### config.mk
export PLATFORM = asap7
export DESIGN_NAME = fnd_scan_decoder
export DESIGN_NICKNAME = d
export VERILOG_FILES = /design/src/rtl/fnd_scan_decoder.sv
export SDC_FILE = /design/constraint.sdc
export NUM_CORES = 1
export LEC_CHECK = 0
export ABC_AREA = 1
export BUFFER_PORTS_ARGS = -buffer_cell BUFx4_ASAP7_75t_R
export CORE_MARGIN = 1
export CORE_UTILIZATION = 40
export CORNER = TC
export DETAILED_ROUTE_END_ITERATION = 12
export PLACE_DENSITY = 0.58
export SLEW_MARGIN = 20
export SYNTH_ARGS = -nofsm -noshare
export SYNTH_HDL_FRONTEND = slang
export SYNTH_SLANG_ARGS = --single-unit
### constraint.sdc
# times in ps, capacitances in fF
create_clock -name clk -period 780 [get_ports clk]
set_input_delay 117 -clock clk [delete_from_list [all_inputs] [get_ports clk]]
set_output_delay 117 -clock clk [all_outputs]
set_load 0.5 [all_outputs]
### src/rtl/fnd_scan_decoder.sv
// rtl/fnd_scan_decoder.sv - samples a multiplexed 4-digit 7-segment bus and rebuilds BCD frames
// Define FND_SCAN_DECODER_DP_EN to capture decimal points (fnd_data[7]) per digit.
module fnd_scan_decoder #(
  parameter int SETTLE_CYCLES  = 4,
  parameter int TIMEOUT_CYCLES = 1048576
) (
  input  logic        clk,
  input  logic        rst,
  input  logic        enable,
  input  logic [3:0]  fnd_com,
  input  logic [7:0]  fnd_data,
  output logic [15:0] digits,
  output logic [3:0]  dp,
  output logic        frame_valid,
  output logic        frame_err,
  output logic        stalled
);

`ifdef FND_SCAN_DECODER_DP_EN
  localparam int DW = 8;
`else
  localparam int DW = 7;
`endif
  localparam int SW = $clog2(SETTLE_CYCLES + 1);
  localparam int TW = $clog2(TIMEOUT_CYCLES + 1);
  localparam logic [SW-1:0] SETTLE_MAX  = SW'(SETTLE_CYCLES);
  localparam logic [SW-1:0] SETTLE_LAST = SW'(SETTLE_CYCLES - 1);
  localparam logic [TW-1:0] TIMEOUT_MAX  = TW'(TIMEOUT_CYCLES);
  localparam logic [TW-1:0] TIMEOUT_LAST = TW'(TIMEOUT_CYCLES - 1);

  typedef enum logic [1:0] {IDLE, SCAN, STALL} state_t;

  state_t          state;
  state_t          next_state;
  logic [3:0]      s_com;
  logic [DW-1:0]   s_data;
  logic [3:0]      p_com;
  logic [DW-1:0]   p_data;
  logic [SW-1:0]   stab_cnt;
  logic [TW-1:0]   tcnt;
  logic [3:0]      seen;
  logic            err;
  logic [3:0]      slot_nib [4];
  logic            same;
  logic            capture;
  logic            com_legal;
  logic            com_blank;
  logic [1:0]      idx;
  logic [3:0]      sel;
  logic [4:0]      seg_dec;
  logic            legal_cap;
  logic            illegal_cap;
  logic            frame_done;
  logic [15:0]     frame_nib;

  function automatic logic [4:0] seg_decode(input logic [6:0] seg);
    case (seg)
      7'h40:   return {1'b0, 4'd0};
      7'h79:   return {1'b0, 4'd1};
      7'h24:   return {1'b0, 4'd2};
      7'h30:   return {1'b0, 4'd3};
      7'h19:   return {1'b0, 4'd4};
      7'h12:   return {1'b0, 4'd5};
      7'h02:   return {1'b0, 4'd6};
      7'h78:   return {1'b0, 4'd7};
      7'h00:   return {1'b0, 4'd8};
      7'h10:   return {1'b0, 4'd9};
      7'h7F:   return {1'b0, 4'hF};
      default: return {1'b1, 4'hE};
    endcase
  endfunction

  always_comb begin
    com_legal = 1'b1;
    idx       = 2'd0;
    case (s_com)
      4'b1110: idx = 2'd0;
      4'b1101: idx = 2'd1;
      4'b1011: idx = 2'd2;
      4'b0111: idx = 2'd3;
      default: com_legal = 1'b0;
    endcase
  end

  assign com_blank   = (s_com == 4'hF);
  assign sel         = ~s_com;
  assign seg_dec     = seg_decode(s_data[6:0]);
  assign same        = (s_com == p_com) && (s_data == p_data);
  // Fires only on the edge the counter steps into saturation, so a held value captures once.
  assign capture     = enable && (state != IDLE) && same && (stab_cnt == SETTLE_LAST);
  assign legal_cap   = capture && com_legal;
  assign illegal_cap = capture && !com_legal && !com_blank;
  assign frame_done  = legal_cap && ((seen | sel) == 4'hF);

  always_comb begin
    frame_nib = {slot_nib[3], slot_nib[2], slot_nib[1], slot_nib[0]};
    frame_nib[{idx, 2'b00} +: 4] = seg_dec[3:0];
  end

  always_ff @(posedge clk) begin
    if (rst) begin
      state <= IDLE;
    end else begin
      state <= next_state;
    end
  end

  always_comb begin
    next_state = state;
    if (!enable) begin
      next_state = IDLE;
    end else begin
      case (state)
        IDLE:    next_state = SCAN;
        SCAN:    if (!legal_cap && tcnt == TIMEOUT_LAST) next_state = STALL;
        STALL:   if (legal_cap) next_state = SCAN;
        default: next_state = IDLE;
      endcase
    end
  end

  always_comb begin
    stalled = (state == STALL);
  end

  always_ff @(posedge clk) begin
    if (rst) begin
      s_com       <= 4'hF;
      s_data      <= '1;
      p_com       <= 4'hF;
      p_data      <= '1;
      stab_cnt    <= '0;
      tcnt        <= '0;
      seen        <= 4'h0;
      err         <= 1'b0;
      digits      <= 16'h0000;
      frame_valid <= 1'b0;
      frame_err   <= 1'b0;
      for (int i = 0; i < 4; i++) slot_nib[i] <= 4'h0;
    end else begin
      s_com       <= fnd_com;
      s_data      <= fnd_data[DW-1:0];
      p_com       <= s_com;
      p_data      <= s_data;
      frame_valid <= 1'b0;
      if (!enable || state == IDLE) begin
        stab_cnt <= '0;
        tcnt     <= '0;
        seen     <= 4'h0;
        err      <= 1'b0;
      end else begin
        if (!same) begin
          stab_cnt <= '0;
        end else if (stab_cnt != SETTLE_MAX) begin
          stab_cnt <= stab_cnt + 1'b1;
        end

        // Blanking intervals keep counting toward the stall timeout.
        if (legal_cap) begin
          tcnt <= '0;
        end else if (state == SCAN && tcnt != TIMEOUT_MAX) begin
          tcnt <= tcnt + 1'b1;
        end

        if (state == SCAN && next_state == STALL) begin
          seen <= 4'h0;
        end else if (legal_cap) begin
          slot_nib[idx] <= seg_dec[3:0];
          if (frame_done) begin
            digits      <= frame_nib;
            frame_err   <= err | seg_dec[4];
            frame_valid <= 1'b1;
            seen        <= 4'h0;
            err         <= 1'b0;
          end else begin
            seen <= seen | sel;
            err  <= err | seg_dec[4];
          end
        end else if (illegal_cap) begin
          err <= 1'b1;
        end
      end
    end
  end

`ifdef FND_SCAN_DECODER_DP_EN
  logic [3:0] slot_dp;
  logic [3:0] frame_dp;

  always_comb begin
    frame_dp      = slot_dp;
    frame_dp[idx] = ~s_data[7];
  end

  always_ff @(posedge clk) begin
    if (rst) begin
      slot_dp <= 4'h0;
      dp      <= 4'h0;
    end else if (enable && legal_cap && state != IDLE) begin
      slot_dp[idx] <= ~s_data[7];
      if (frame_done) dp <= frame_dp;
    end
  end
`else
  logic unused_dp_bit;
  assign unused_dp_bit = fnd_data[7];
  assign dp            = 4'h0;
`endif

endmodule
### Yosys cells after proc, flatten, opt, wreduce, memory -nomap -nowiden

Memory sizes are Yosys's and may differ from the RTL's.
Index checks and enable logic that the tools add are counted.

| storage, ports and cells | value |
|---|---|
| bits in registers | 71 |
| RAM bits | 16 |
| input port bits | 15 |
| output and inout bits | 23 |
| logic and storage cells | 102 |
| memories kept | 1 |

| cells by class | value |
|---|---|
| add/sub/neg operators | 3 |
| equality and inequality tests | 25 |
| shift operators | 2 |
| multiplexer cells | 23 |
| bitwise operators | 7 |
| reductions and logical operators | 29 |

Memory list:

| memory | words | bits a word | rd ports | clocked after Yosys merged registers in | write ports | RTL line | text |
|---|---|---|---|---|---|---|---|
| slot_nib | 4 | 4 | 4 | 0 | 4 | 43 | `logic [3:0] slot_nib [4];` |

Operator list:

| operator | count |
|---|---|
| 5-bit one-hot mux with 11 select lines | 1 |
| 7-bit == test, second input constant | 4 |
| 21-bit by 1-bit adder with 21-bit output, second input constant | 1 |
| 21-bit by 20-bit == test with 1-bit output, second input constant | 1 |
| 7-bit by 5-bit == test with 1-bit output, second input constant | 3 |
| 21-bit != test, second input constant | 1 |
| 4-bit == test, second input constant | 5 |
| 16-bit bitwise mux | 1 |
| 4-bit by 6-bit variable shift with 16-bit output, first input constant | 1 |
| 4-bit by 6-bit indexed part select with 16-bit output | 1 |
| 7-bit by 6-bit == test with 1-bit output, second input constant | 2 |
| 1-bit two-way mux | 13 |
| 2-bit one-hot mux with 3 select lines | 2 |
| 4-bit OR reduction | 3 |
| 1-bit logical AND | 11 |
| 3-bit OR reduction | 3 |
| 2-bit two-way mux | 4 |
| 4-bit two-way mux | 2 |
| 7-bit by 2-bit == test with 1-bit output, second input constant | 1 |
| 7-bit == test | 1 |
| 7-bit logical NOT | 1 |
| 4-bit negator with 6-bit output | 1 |
| 2-bit == test, second input constant | 2 |
| 4-bit by 3-bit == test with 1-bit output, second input constant | 1 |
| 16 further kinds | 23 |

### Logic depth before layout (Yosys ltp)

Gate-level depths: netlist of the first run.

| logic depth | value |
|---|---|
| word-level depth | 18 |
| depth in mapped cells | 12 |
| mapped depth without buffers | 11 |

### Worst setup path before layout of the first run

No wires, ideal clock.

| path | value |
|---|---|
| path type | input to register |
| start point | input port rst |
| end point | memory slot_nib[1][0] |
| library setup time | 21.3 ps |
| arrival time | 309.5 ps |
| required time | 758.7 ps |
| slack | 449.2 ps |
| stages on the path | 7 |
| buffers on the path | 0 |
| cells stage by stage | INVx1 > AND2x2 > INVx1 > NOR3x1 > NAND2x2 > OAI21x1 > OAI21x1 |

RTL lines:

| element | RTL line | text |
|---|---|---|
| start: declaration | 8 | `input logic rst,` |
| end: declaration | 43 |  |

### Worst setup path after layout of the first run

| path | value |
|---|---|
| start point | register s_com[2] |
| end point | register digits[10] |

| between the ends | value |
|---|---|
| word-level cells in the longest chain between the ends | 14 |
| elaborated cells between the ends (all ways) | 30 |
| those cells by class | 1 x add/sub; 7 x eq/ne; 2 x shift; 7 x mux; 3 x bitwise; 10 x reduce/logical |

RTL lines:

| element | RTL line | text |
|---|---|---|
| start: declaration | 35 | `logic [3:0] s_com;` |
| start signal: assignment | 141 | `s_com <= fnd_com;` |
| branches (longest 14 deep; another with 4-bit by 3-bit == test with 1-bit output) | n/a |  |
| end signal: assignment | 170 | `digits <= frame_nib;` |
| end: declaration | 12 | `output logic [15:0] digits,` |

Parallel ways; which one is timed is not known.
A chain may end at the register's enable or synchronous reset.

==> out/results.txt, run 1 <==
Outcome: complete, no violations
Gate Count Post-Synth: 550
CTS max path bufs: 2
CP Launch Type: flip-flop
Cell area after synthesis: 69.8 um^2
Core Area: 171 um^2
Worst clock skew: 4.57 ps
Most frequent cell after synthesis: DFFHQNx1
CP Data Arrival Time: 488 ps
Leading register cell type out of synthesis: DFFHQNx1
Synth area leader: DFFHQNx1
Switching part of the total power: 0.250
Pwr/cell area: 3250 mW/mm^2
Ranking of synthesized cells by area: DFFHQNx1 36%, NAND2x1 9.5%, NOR2x1 7.4%, OA21x2 4.8%, INVx1 4.1%
Total Routing Usage GR: 0.0612
Cell Area, Placed: 73.6 um^2
WS Path Type: reg -> reg
Final hold vios: 0
Via/cell ratio: 6.23
Area Growth Syn to Fin: 8.15%
DRT antenna net count: 0
Seq pwr share: 0.551
Slew Limit Headroom: 0.460
Total CTS buffers: 9
Post-synth top cells: 87 x DFFHQNx1, 76 x NAND2x1, 66 x INVx1, 59 x NOR2x1, 33 x OA21x2
Row cnt: 48
Clock share of power: 0.347
Seq/Total Area, Yosys: 0.364
Worst hold path type: reg -> reg
Slew Limit Fails: 0
Die area: 231 um^2
Int Pwr: 184 uW
Max-cap violations: 0
First-pass GRT wire length: 1.81 mm
Vias in the first global route: 4030
Tmin final: 436 ps
Resized cells post-CTS: 0
M2 wire length: 491 um
CP Capture Type: flip-flop
Wirelength, routed: 1.09 mm
DRC violation count after routing: 0
Worst Tran Pin Value: 173 ps
Post-DR wirelength/cell: 1.61 um
Die width: 15.2 um
Root Driver: BUFx4
Critical Path RT: 832 ps
Largest net degree at the start of global routing: 33
Worst VDD drop: 1.17 mV
Share of layout cells above drive strength 1: 0.253
Ports: 38
GP Congestion: 0.532
Highest metal layer with signal wires: M5
Async S/R FF share, synth: 0
Later-pin clock latency in the skew report: 65 ps
Psw: 61.3 uW
CTS sink count: 87
Port Buffer Count: 32
Chip height: 15.2 um
WL M3: 502 um
Final instance area: 75.5 um^2
Part of the cycle the worst path needs: 0.560
Achievable Freq: 2290 MHz
Setup violations, final: 0
Synth top area share: 0.364
Leak pwr: 0.0667 uW
RSZ-0062 raised after global routing: false
TritonCTS clock tree: done
Vias: 4199
Synth Register Bits: 87
Worst-path clk slew: 25 ps
Cts hold-fix bufs: 0
Setup TNS Final: 0 ps
YS warnings: 1
H-tree levels: 3
Final core occ: 0.442
DP Wirelength: 838 um
# nets final: 588
M4 wire len: 64 um
Postcts setup bufs: 0
DR iter-0 viols: 57
Total gr overflow: 0
Starting Density: 0.409
Syn Area/Cell: 0.127 um^2
CP max FO: 20
Antenna Cells: 0
Gate power share: 0.102
Drt pass-1 iters: 4
Yosys cell types: 39
-- area by class of cell --
type,instances,area (um^2)
clock buffers,15,1.79
multi-input cells,361,38.3
tie cells,4,0.175
inverters,78,3.65
well taps,96,2.80
clock inverters,1,0.0729
flip-flops and latches,87,25.4
fillers,844,95.3
repair buffers,32,3.27
-- cells in the final DEF (no fill, tap or decap), drive strengths merged --
master,n
AND2,16
AND3,26
AND4,8
AO21,30
AO22,1
AO221,1
AOI21,24
AOI211,1
AOI221,2
BUF,47
DFFHQN,87
INV,79
NAND2,78
NAND3,14
NOR2,63
NOR3,9
OA21,33
OA211,1
OAI21,20
OAI22,1
OR2,11
OR3,5
TIELO,4
XNOR2,4
XOR2,13
-- stage by stage --
stage               instances  worst slack (ps)  hold WS [ps]  power, uW
floorplan                 553               449          49.4        164
global route              674               323          51.7        253
global placement          658               294          51.4        166
detailed placement        658               294          51.4        166
finish                    674               344          50.7        245
CTS                       674               346          51.1        248
-- worst paths after layout --
kind,startpoint,to,slack (ps),cells after the start
setup / recovery,s_com[2],digits[10],344,9
hold / removal,slot_nib[2][1],slot_nib[2][1],51,1
setup reg to reg,s_com[2],digits[10],344,9
hold reg to reg,slot_nib[2][1],slot_nib[2][1],51,1
-- registers in the layout, summed over array words and instances, names as in the netlist, 3 cells and up --
register / cells
s_com: 4
slot_nib: 16
digits: 16
tcnt: 21
p_data: 7
stab_cnt: 3
s_data: 7
seen: 4
p_com: 4
-- cell families (layout without fill, tap and decap cells) --
family                 count (synthesis)  after routing  synth area share
AO/OA/AOI/OAI                        114            114             0.176
XOR/XNOR                              17             17            0.0405
other                                  1              4          0.000627
flip-flops                            87             87             0.364
AND/OR/NAND/NOR                      230            230             0.333
buffers and inverters                101            126            0.0863
-- critical path, cell delays in order, from the launching register on --
cell and delay [ps]:
DFFHQNx1 79, NOR2x1 25, AND3x1 71, INVx3 28, AND3x2 42, NOR2x2 27, NAND2x2 49, INVx3 45
OA21x2 32, AOI21x1 12
-- power by group through the flow --
stage                     Clock, uW  Sequential, uW  Combinational (uW)
final                          85.1             135                25.1
after global routing           91.0             135                26.5
after CTS                      87.1             135                25.3
after detailed placement          0             141                25.3
after global placement            0             141                25.1
after floorplan                   0             139                24.5
-- routing by layer --
metal,track usage,vias to the layer above
M7,0,-
M6,0,0
M5,0.0214,0
M4,0.0187,26
M3,0.115,142
M2,0.145,2259
M1,-,1772
No activity file was read; power rests on OpenSTA's default activity.
==> inputs of run 2 (changes only) <==
==> constraint.sdc (replaced) <==
# times in ps, capacitances in fF
create_clock -name clk -period 440 [get_ports clk]
set_input_delay 66 -clock clk [delete_from_list [all_inputs] [get_ports clk]]
set_output_delay 66 -clock clk [all_outputs]
set_load 0.5 [all_outputs]
==> run 2 against run 1 <==
Effect of this change:
- non-clock buffer count up 3
- sequential power grew 78%
- die area is the same
- clock skew decreased by 0.61 ps
- largest cell class unchanged
- largest power group unchanged
==> out/results.txt, run 2 (synthesized netlist as in run 1, its figures left out) <==
FF-to-FF Start: s_data[1]
FF-to-FF path depth: 8 (-1)
CP Launch Type: flip-flop
Vias in the first global route: 4063 (+0.82%)
Multi-input logic area: 38.3 um^2 (unchanged)
CP Launch Point: s_data[1]
Cell Area, Placed: 73.9 um^2 (+0.36%)
Setup TNS Final: 0 ps (unchanged)
Die area: 231 um^2 (unchanged)
Most flops, register: tcnt
DRC violation count after routing: 0 (unchanged)
Tmin final: 363 ps (-73.0 ps)
Antenna Cells: 0 (unchanged)
Clock share of power: 0.348 (about the same)
Most common cell after layout, fill and taps aside: DFFHQNx1
Final hold vios: 0 (unchanged)
# nets final: 591 (+0.51%)
Cts hold-fix bufs: 0 (unchanged)
TritonCTS clock tree: done
Worst Setup EP: seen[0]
Later-pin clock latency in the skew report: 64 ps (about the same)
R2R Setup Slk: 77 ps (-267 ps)
Vias: 4180 (-0.45%)
Worst VDD drop: 1.72 mV (+47%)
Reg area: 25.4 um^2 (unchanged)
Worst clock skew: 3.96 ps (-0.609 ps)
First-pass GRT wire length: 1.84 mm (+1.2%)
Via/cell ratio: 6.18 (-0.75%)
Drt pass-1 iters: 4 (unchanged)
Wirelength, routed: 1.09 mm (+0.18%)
CTS max path bufs: 2 (unchanged)
DR iter-0 viols: 89 (+56%)
Largest net degree at the start of global routing: 33 (unchanged)
Row cnt: 48 (unchanged)
Most frequent cells in the layout: 87 x DFFHQNx1, 76 x NAND2x1, 66 x INVx1
Resized cells post-CTS: 0 (unchanged)
RSZ-0062 raised after global routing: false
Starting Density: 0.409 (unchanged)
Core Area: 171 um^2 (unchanged)
Int Pwr: 326 uW (+77%)
Max-cap violations: 0 (unchanged)
Total Routing Usage GR: 0.0614 (+0.000186)
Setup violations, final: 0 (unchanged)
DRT antenna net count: 0 (unchanged)
Gate power share: 0.102 (about the same)
Number of flip-flops in the largest register: 21 (unchanged)
Final instance area: 75.7 um^2 (+0.31%)
Post-DR wirelength/cell: 1.61 um (-0.11%)
Worst-path clk slew: 25 ps (about the same)
Postcts setup bufs: 0 (unchanged)
WS Path Type: reg -> reg
Final Total Pwr: 436 uW (+78%)
Share of layout cells above drive strength 1: 0.255 (+0.00258)
CTS sink count: 87 (unchanged)
Critical Path RT: 498 ps (-334 ps)
Total gr overflow: 0 (unchanged)
Slew Limit Headroom: 0.637 (+0.177)
Seq pwr share: 0.550 (about the same)
CP Data Arrival Time: 421 ps (-67 ps)
Worst reg2reg endpoint: seen[0]
Slew Limit Fails: 0 (unchanged)
Pwr/cell area: 5750 mW/mm^2 (+77%)
Switching part of the total power: 0.251 (+0.00144)
H-tree levels: 3 (unchanged)
Part of the cycle the worst path needs: 0.826 (+0.266)
Chip height: 15.2 um (unchanged)
Port Buffer Count: 32 (unchanged)
Achievable Freq: 2750 MHz (+20%)
Outcome: complete, no violations
Leak pwr: 0.0672 uW (+0.71%)
# fillers: 887 (+5.1%)
DP Wirelength: 834 um (-0.48%)
CP Capture Type: flip-flop
Die width: 15.2 um (unchanged)
CP max FO: 8 (-60%)
Worst Tran Pin Value: 116 ps (-56.8 ps)
Ports: 38 (unchanged)
Area Growth Syn to Fin: 8.48%
Total CTS buffers: 9 (unchanged)
Root Driver: BUFx4
GP Congestion: 0.543 (+2.1%)
Worst hold path type: in -> reg
Psw: 110 uW (+79%)
Regs by FF count: tcnt: 21 flops, digits: 16 flops, slot_nib: 16 flops
## run 2: layer usage
metal  up-vias  wire (um)  global-route usage
M1        1776          -                   -
M2        2242        482               0.145
M3         132        513               0.117
M4          30         63              0.0179
M5           0         28              0.0209
M6           0          0                   0
M7           -          0                   0
## run 2: stage by stage
stage	hold WS [ps]	util	std cells	worst slack, ps
after global routing	22.8	0.443	676	57.3
after CTS	26.0	0.443	676	74.3
after detailed placement	51.5	0.433	661	78.4
after global placement	51.4	0.433	661	81.3
after floorplan	49.4	-	553	121
final	28.1	0.443	676	76.6
## run 2: final cells by class
cell class                      instances  share of cell area
Timing Repair Buffer                   35              0.0466
Multi-Input combinational cell        361               0.507
Tie cell                                4             0.00231
Inverter                               78              0.0482
Clock inverter                          1            0.000963
Tap cell                               96              0.0370
Clock buffer                           14              0.0233
Sequential cell                        87               0.335
## run 2: power by group through the flow
| stage | clock, uW | combinational, uW | sequential (uW) |
|---|---|---|---|
| floorplan | 0 | 43.4 | 247 |
| global placement | 0 | 44.6 | 249 |
| detailed placement | 0 | 44.9 | 249 |
| CTS | 154 | 45.0 | 240 |
| global route | 161 | 47.0 | 240 |
| finish | 151 | 44.6 | 240 |
## run 2: worst min path at each step
stage / startpoint / to / depth (start not counted)
floorplan: slot_nib[2][3] / slot_nib[2][3] / 1
global placement: slot_nib[1][2] / slot_nib[1][2] / 1
detailed placement: slot_nib[2][2] / slot_nib[2][2] / 1
CTS: fnd_com[3] / s_com[3] / 2
global route: fnd_com[3] / s_com[3] / 2
finish: fnd_com[1] / s_com[1] / 2
## run 2: worst max-delay path, stage by stage, from the launching register on
cell and delay (ps):
DFFHQNx1 92, XNOR2x2 48, NAND2x1 13, NOR2x1 15
NAND2x1 21, NOR3x2 23, NAND2x1 35, AND4x1 83
NOR3x2 23
==> inputs of run 3 (changes only) <==
--- a/config.mk
+++ b/config.mk
@@ -11,7 +11,7 @@
 export CORE_UTILIZATION = 40
 export CORNER = TC
 export DETAILED_ROUTE_END_ITERATION = 12
-export PLACE_DENSITY = 0.58
+export PLACE_DENSITY = 0.6
 export SLEW_MARGIN = 20
 export SYNTH_ARGS = -nofsm -noshare
 export SYNTH_HDL_FRONTEND = slang
==> constraint.sdc (replaced) <==
# times in ps, capacitances in fF
create_clock -name clk -period 310 [get_ports clk]
set_input_delay 46.5 -clock clk [delete_from_list [all_inputs] [get_ports clk]]
set_output_delay 46.5 -clock clk [all_outputs]
set_load 0.5 [all_outputs]
==> run 3 against run 2 <==
Effect of this change:
- register-to-register slack worse by 76 ps
- total power grew 40%
- core utilization up 4.6 points
- critical endpoint is now tcnt[10]
- largest cell class unchanged
- highest routed layer unchanged
==> out/results.txt, run 3 (synthesized netlist as in run 1, its figures left out) <==
CP Launch Type: flip-flop
Final core occ: 0.490 (+0.0464)
Regs by FF count: tcnt: 21 flops, digits: 16 flops, slot_nib: 16 flops
Most frequent cells in the layout: 87 x DFFHQNx1, 72 x NAND2x1, 63 x INVx1
Die area: 231 um^2 (unchanged)
Pwr/cell area: 7290 mW/mm^2 (+27%)
Worst Tran Pin Value: 102 ps (-13.7 ps)
Achievable Freq: 3230 MHz (+17%)
Outcome: complete, no violations
Gate power share: 0.137 (+0.035)
CP max stage delay: 71 ps (-21 ps)
Total gr overflow: 0 (unchanged)
Slew Limit Headroom: 0.680 (+0.0429)
Wirelength, routed: 1.17 mm (+7.7%)
Share of layout cells above drive strength 1: 0.356 (+0.101)
CP max-delay cell: DFFHQNx1
Cts hold-fix bufs: 0 (unchanged)
Drt pass-1 iters: 2 (-2)
Total CTS buffers: 9 (unchanged)
Worst-path clk slew: 27 ps (+2 ps)
Fin cells: 748 (+11%)
Placed cell count: 710 (+7.4%)
Most common cell after layout, fill and taps aside: DFFHQNx1
Total Routing Usage GR: 0.0655 (+0.00411)
Seq pwr share: 0.553 (+0.003)
Setup violations, final: 0 (unchanged)
Int Pwr: 454 uW (+39%)
Die width: 15.2 um (unchanged)
Largest net degree at the start of global routing: 32 (-3.0%)
Psw: 156 uW (+42%)
Most used cell, CP: NOR2x2
Port Buffer Count: 32 (unchanged)
DP Wirelength: 888 um (+6.5%)
# nets final: 664 (+12%)
Chip height: 15.2 um (unchanged)
CTS sink count: 87 (unchanged)
Ports: 38 (unchanged)
Worst path top cell family by delay: simple AND/OR/NAND/NOR gates
Later-pin clock latency in the skew report: 65 ps (about the same)
Tmin final: 310 ps (-53.7 ps)
CP max FO: 7 (-1)
Worst VDD drop: 2.19 mV (+27%)
First-pass GRT wire length: 1.97 mm (+7.2%)
CP Capture Type: flip-flop
Setup TNS Final: 0 ps (unchanged)
Worst hold path type: in -> reg
Starting Density: 0.409 (unchanged)
CTS max path bufs: 2 (unchanged)
GP Congestion: 0.535 (-1.4%)
Count of buffer and inverter cells on the critical path: 2 (+2)
Clock share of power: 0.309 (-0.039)
Part of the cycle the worst path needs: 0.999 (+0.173)
Vias in the first global route: 4411 (+8.6%)
Final hold vios: 0 (unchanged)
Number of flip-flops in the largest register: 21 (unchanged)
Switching part of the total power: 0.256 (+0.00431)
Leak pwr: 0.0831 uW (+24%)
Crit-path cells: XOR2x1 > NOR2x1 > NAND2x1 > NOR2x2 > NAND3x2 > NOR2x2 > BUFx6f > NOR2x2 > INVx4 > AOI21x1 > OA21x2
Vias: 4474 (+7.0%)
DR iter-0 viols: 50 (-44%)
Critical Path RT: 362 ps (-135 ps)
Most flops, register: tcnt
TritonCTS clock tree: done
Max-cap violations: 0 (unchanged)
Via/cell ratio: 5.98 (-3.3%)
Area Growth Syn to Fin: 19.8%
Worst clock skew: 4.66 ps (+0.699 ps)
Post-DR wirelength/cell: 1.57 um (-2.6%)
Core Area: 171 um^2 (unchanged)
Antenna Cells: 0 (unchanged)
H-tree levels: 3 (unchanged)
CP Data Arrival Time: 362 ps (-59 ps)
Root Driver: BUFx4
WS Path Type: reg -> reg
Slew Limit Fails: 0 (unchanged)
DRT antenna net count: 0 (unchanged)
DRC violation count after routing: 0 (unchanged)
Row cnt: 48 (unchanged)
RSZ-0062 raised after global routing: true
[run 3: path summary, 6_finish.rpt]
path	startpoint	to	slack [ps]	cells after the start
worst max register to register	s_data[1]	tcnt[10]	0.2	11
worst max-delay path	s_data[1]	tcnt[10]	0.2	11
worst min register to register	slot_nib[2][1]	slot_nib[2][1]	51	1
worst min-delay path	fnd_data[0]	s_data[0]	8	2
[run 3: final cells by class]
| class | count | area [um^2] |
|---|---|---|
| Fill cell | 903 | 87.1 |
| Multi-Input combinational cell | 361 | 39.0 |
| Sequential cell | 87 | 25.4 |
| Timing Repair Buffer | 108 | 11.0 |
| Inverter | 78 | 3.82 |
| Tap cell | 96 | 2.80 |
| Clock buffer | 14 | 1.50 |
| Tie cell | 4 | 0.175 |
[run 3: stage by stage]
stage          cell area [um^2]  hold WS [ps]  power (uW)  worst slack, ps
4_1_cts                    82.1          5.48         612            -1.11
6_report                   83.6          7.68         610            0.212
5_1_grt                    83.6          2.68         628            -13.1
3_3_place_gp               78.7          51.2         430            -4.98
3_5_place_dp               78.7          51.6         430            -9.65
2_1_floorplan              70.2          49.4         412            0.332
[run 3: power groups by stage]
| stage | combinational [uW] | clock (uW) | sequential (uW) |
|---|---|---|---|
| final | 83.8 | 189 | 337 |
| after global routing | 87.8 | 203 | 338 |
| after CTS | 81.2 | 194 | 337 |
| after detailed placement | 78.9 | 0 | 351 |
| after global placement | 78.2 | 0 | 351 |
| after floorplan | 62.2 | 0 | 350 |
[run 3: per-layer routing]
metal	share of wire	global-route usage	wire, um	vias up
M1	-	-	-	1915
M2	0.44	0.149	510	2413
M3	0.48	0.131	567	124
M4	0.057	0.0220	67	22
M5	0.021	0.0172	25	0
M6	0	0	0	0
M7	0	0	0	-
[run 3: timing repair]
action | in CTS | in global routing
pin swaps | 18 | 29
resized for setup | 16 | 21
setup endpoints to repair | 24 | 59
hold endpoints to repair | 0 | 0
cloned | 1 | 1
setup buffers | 14 | 9
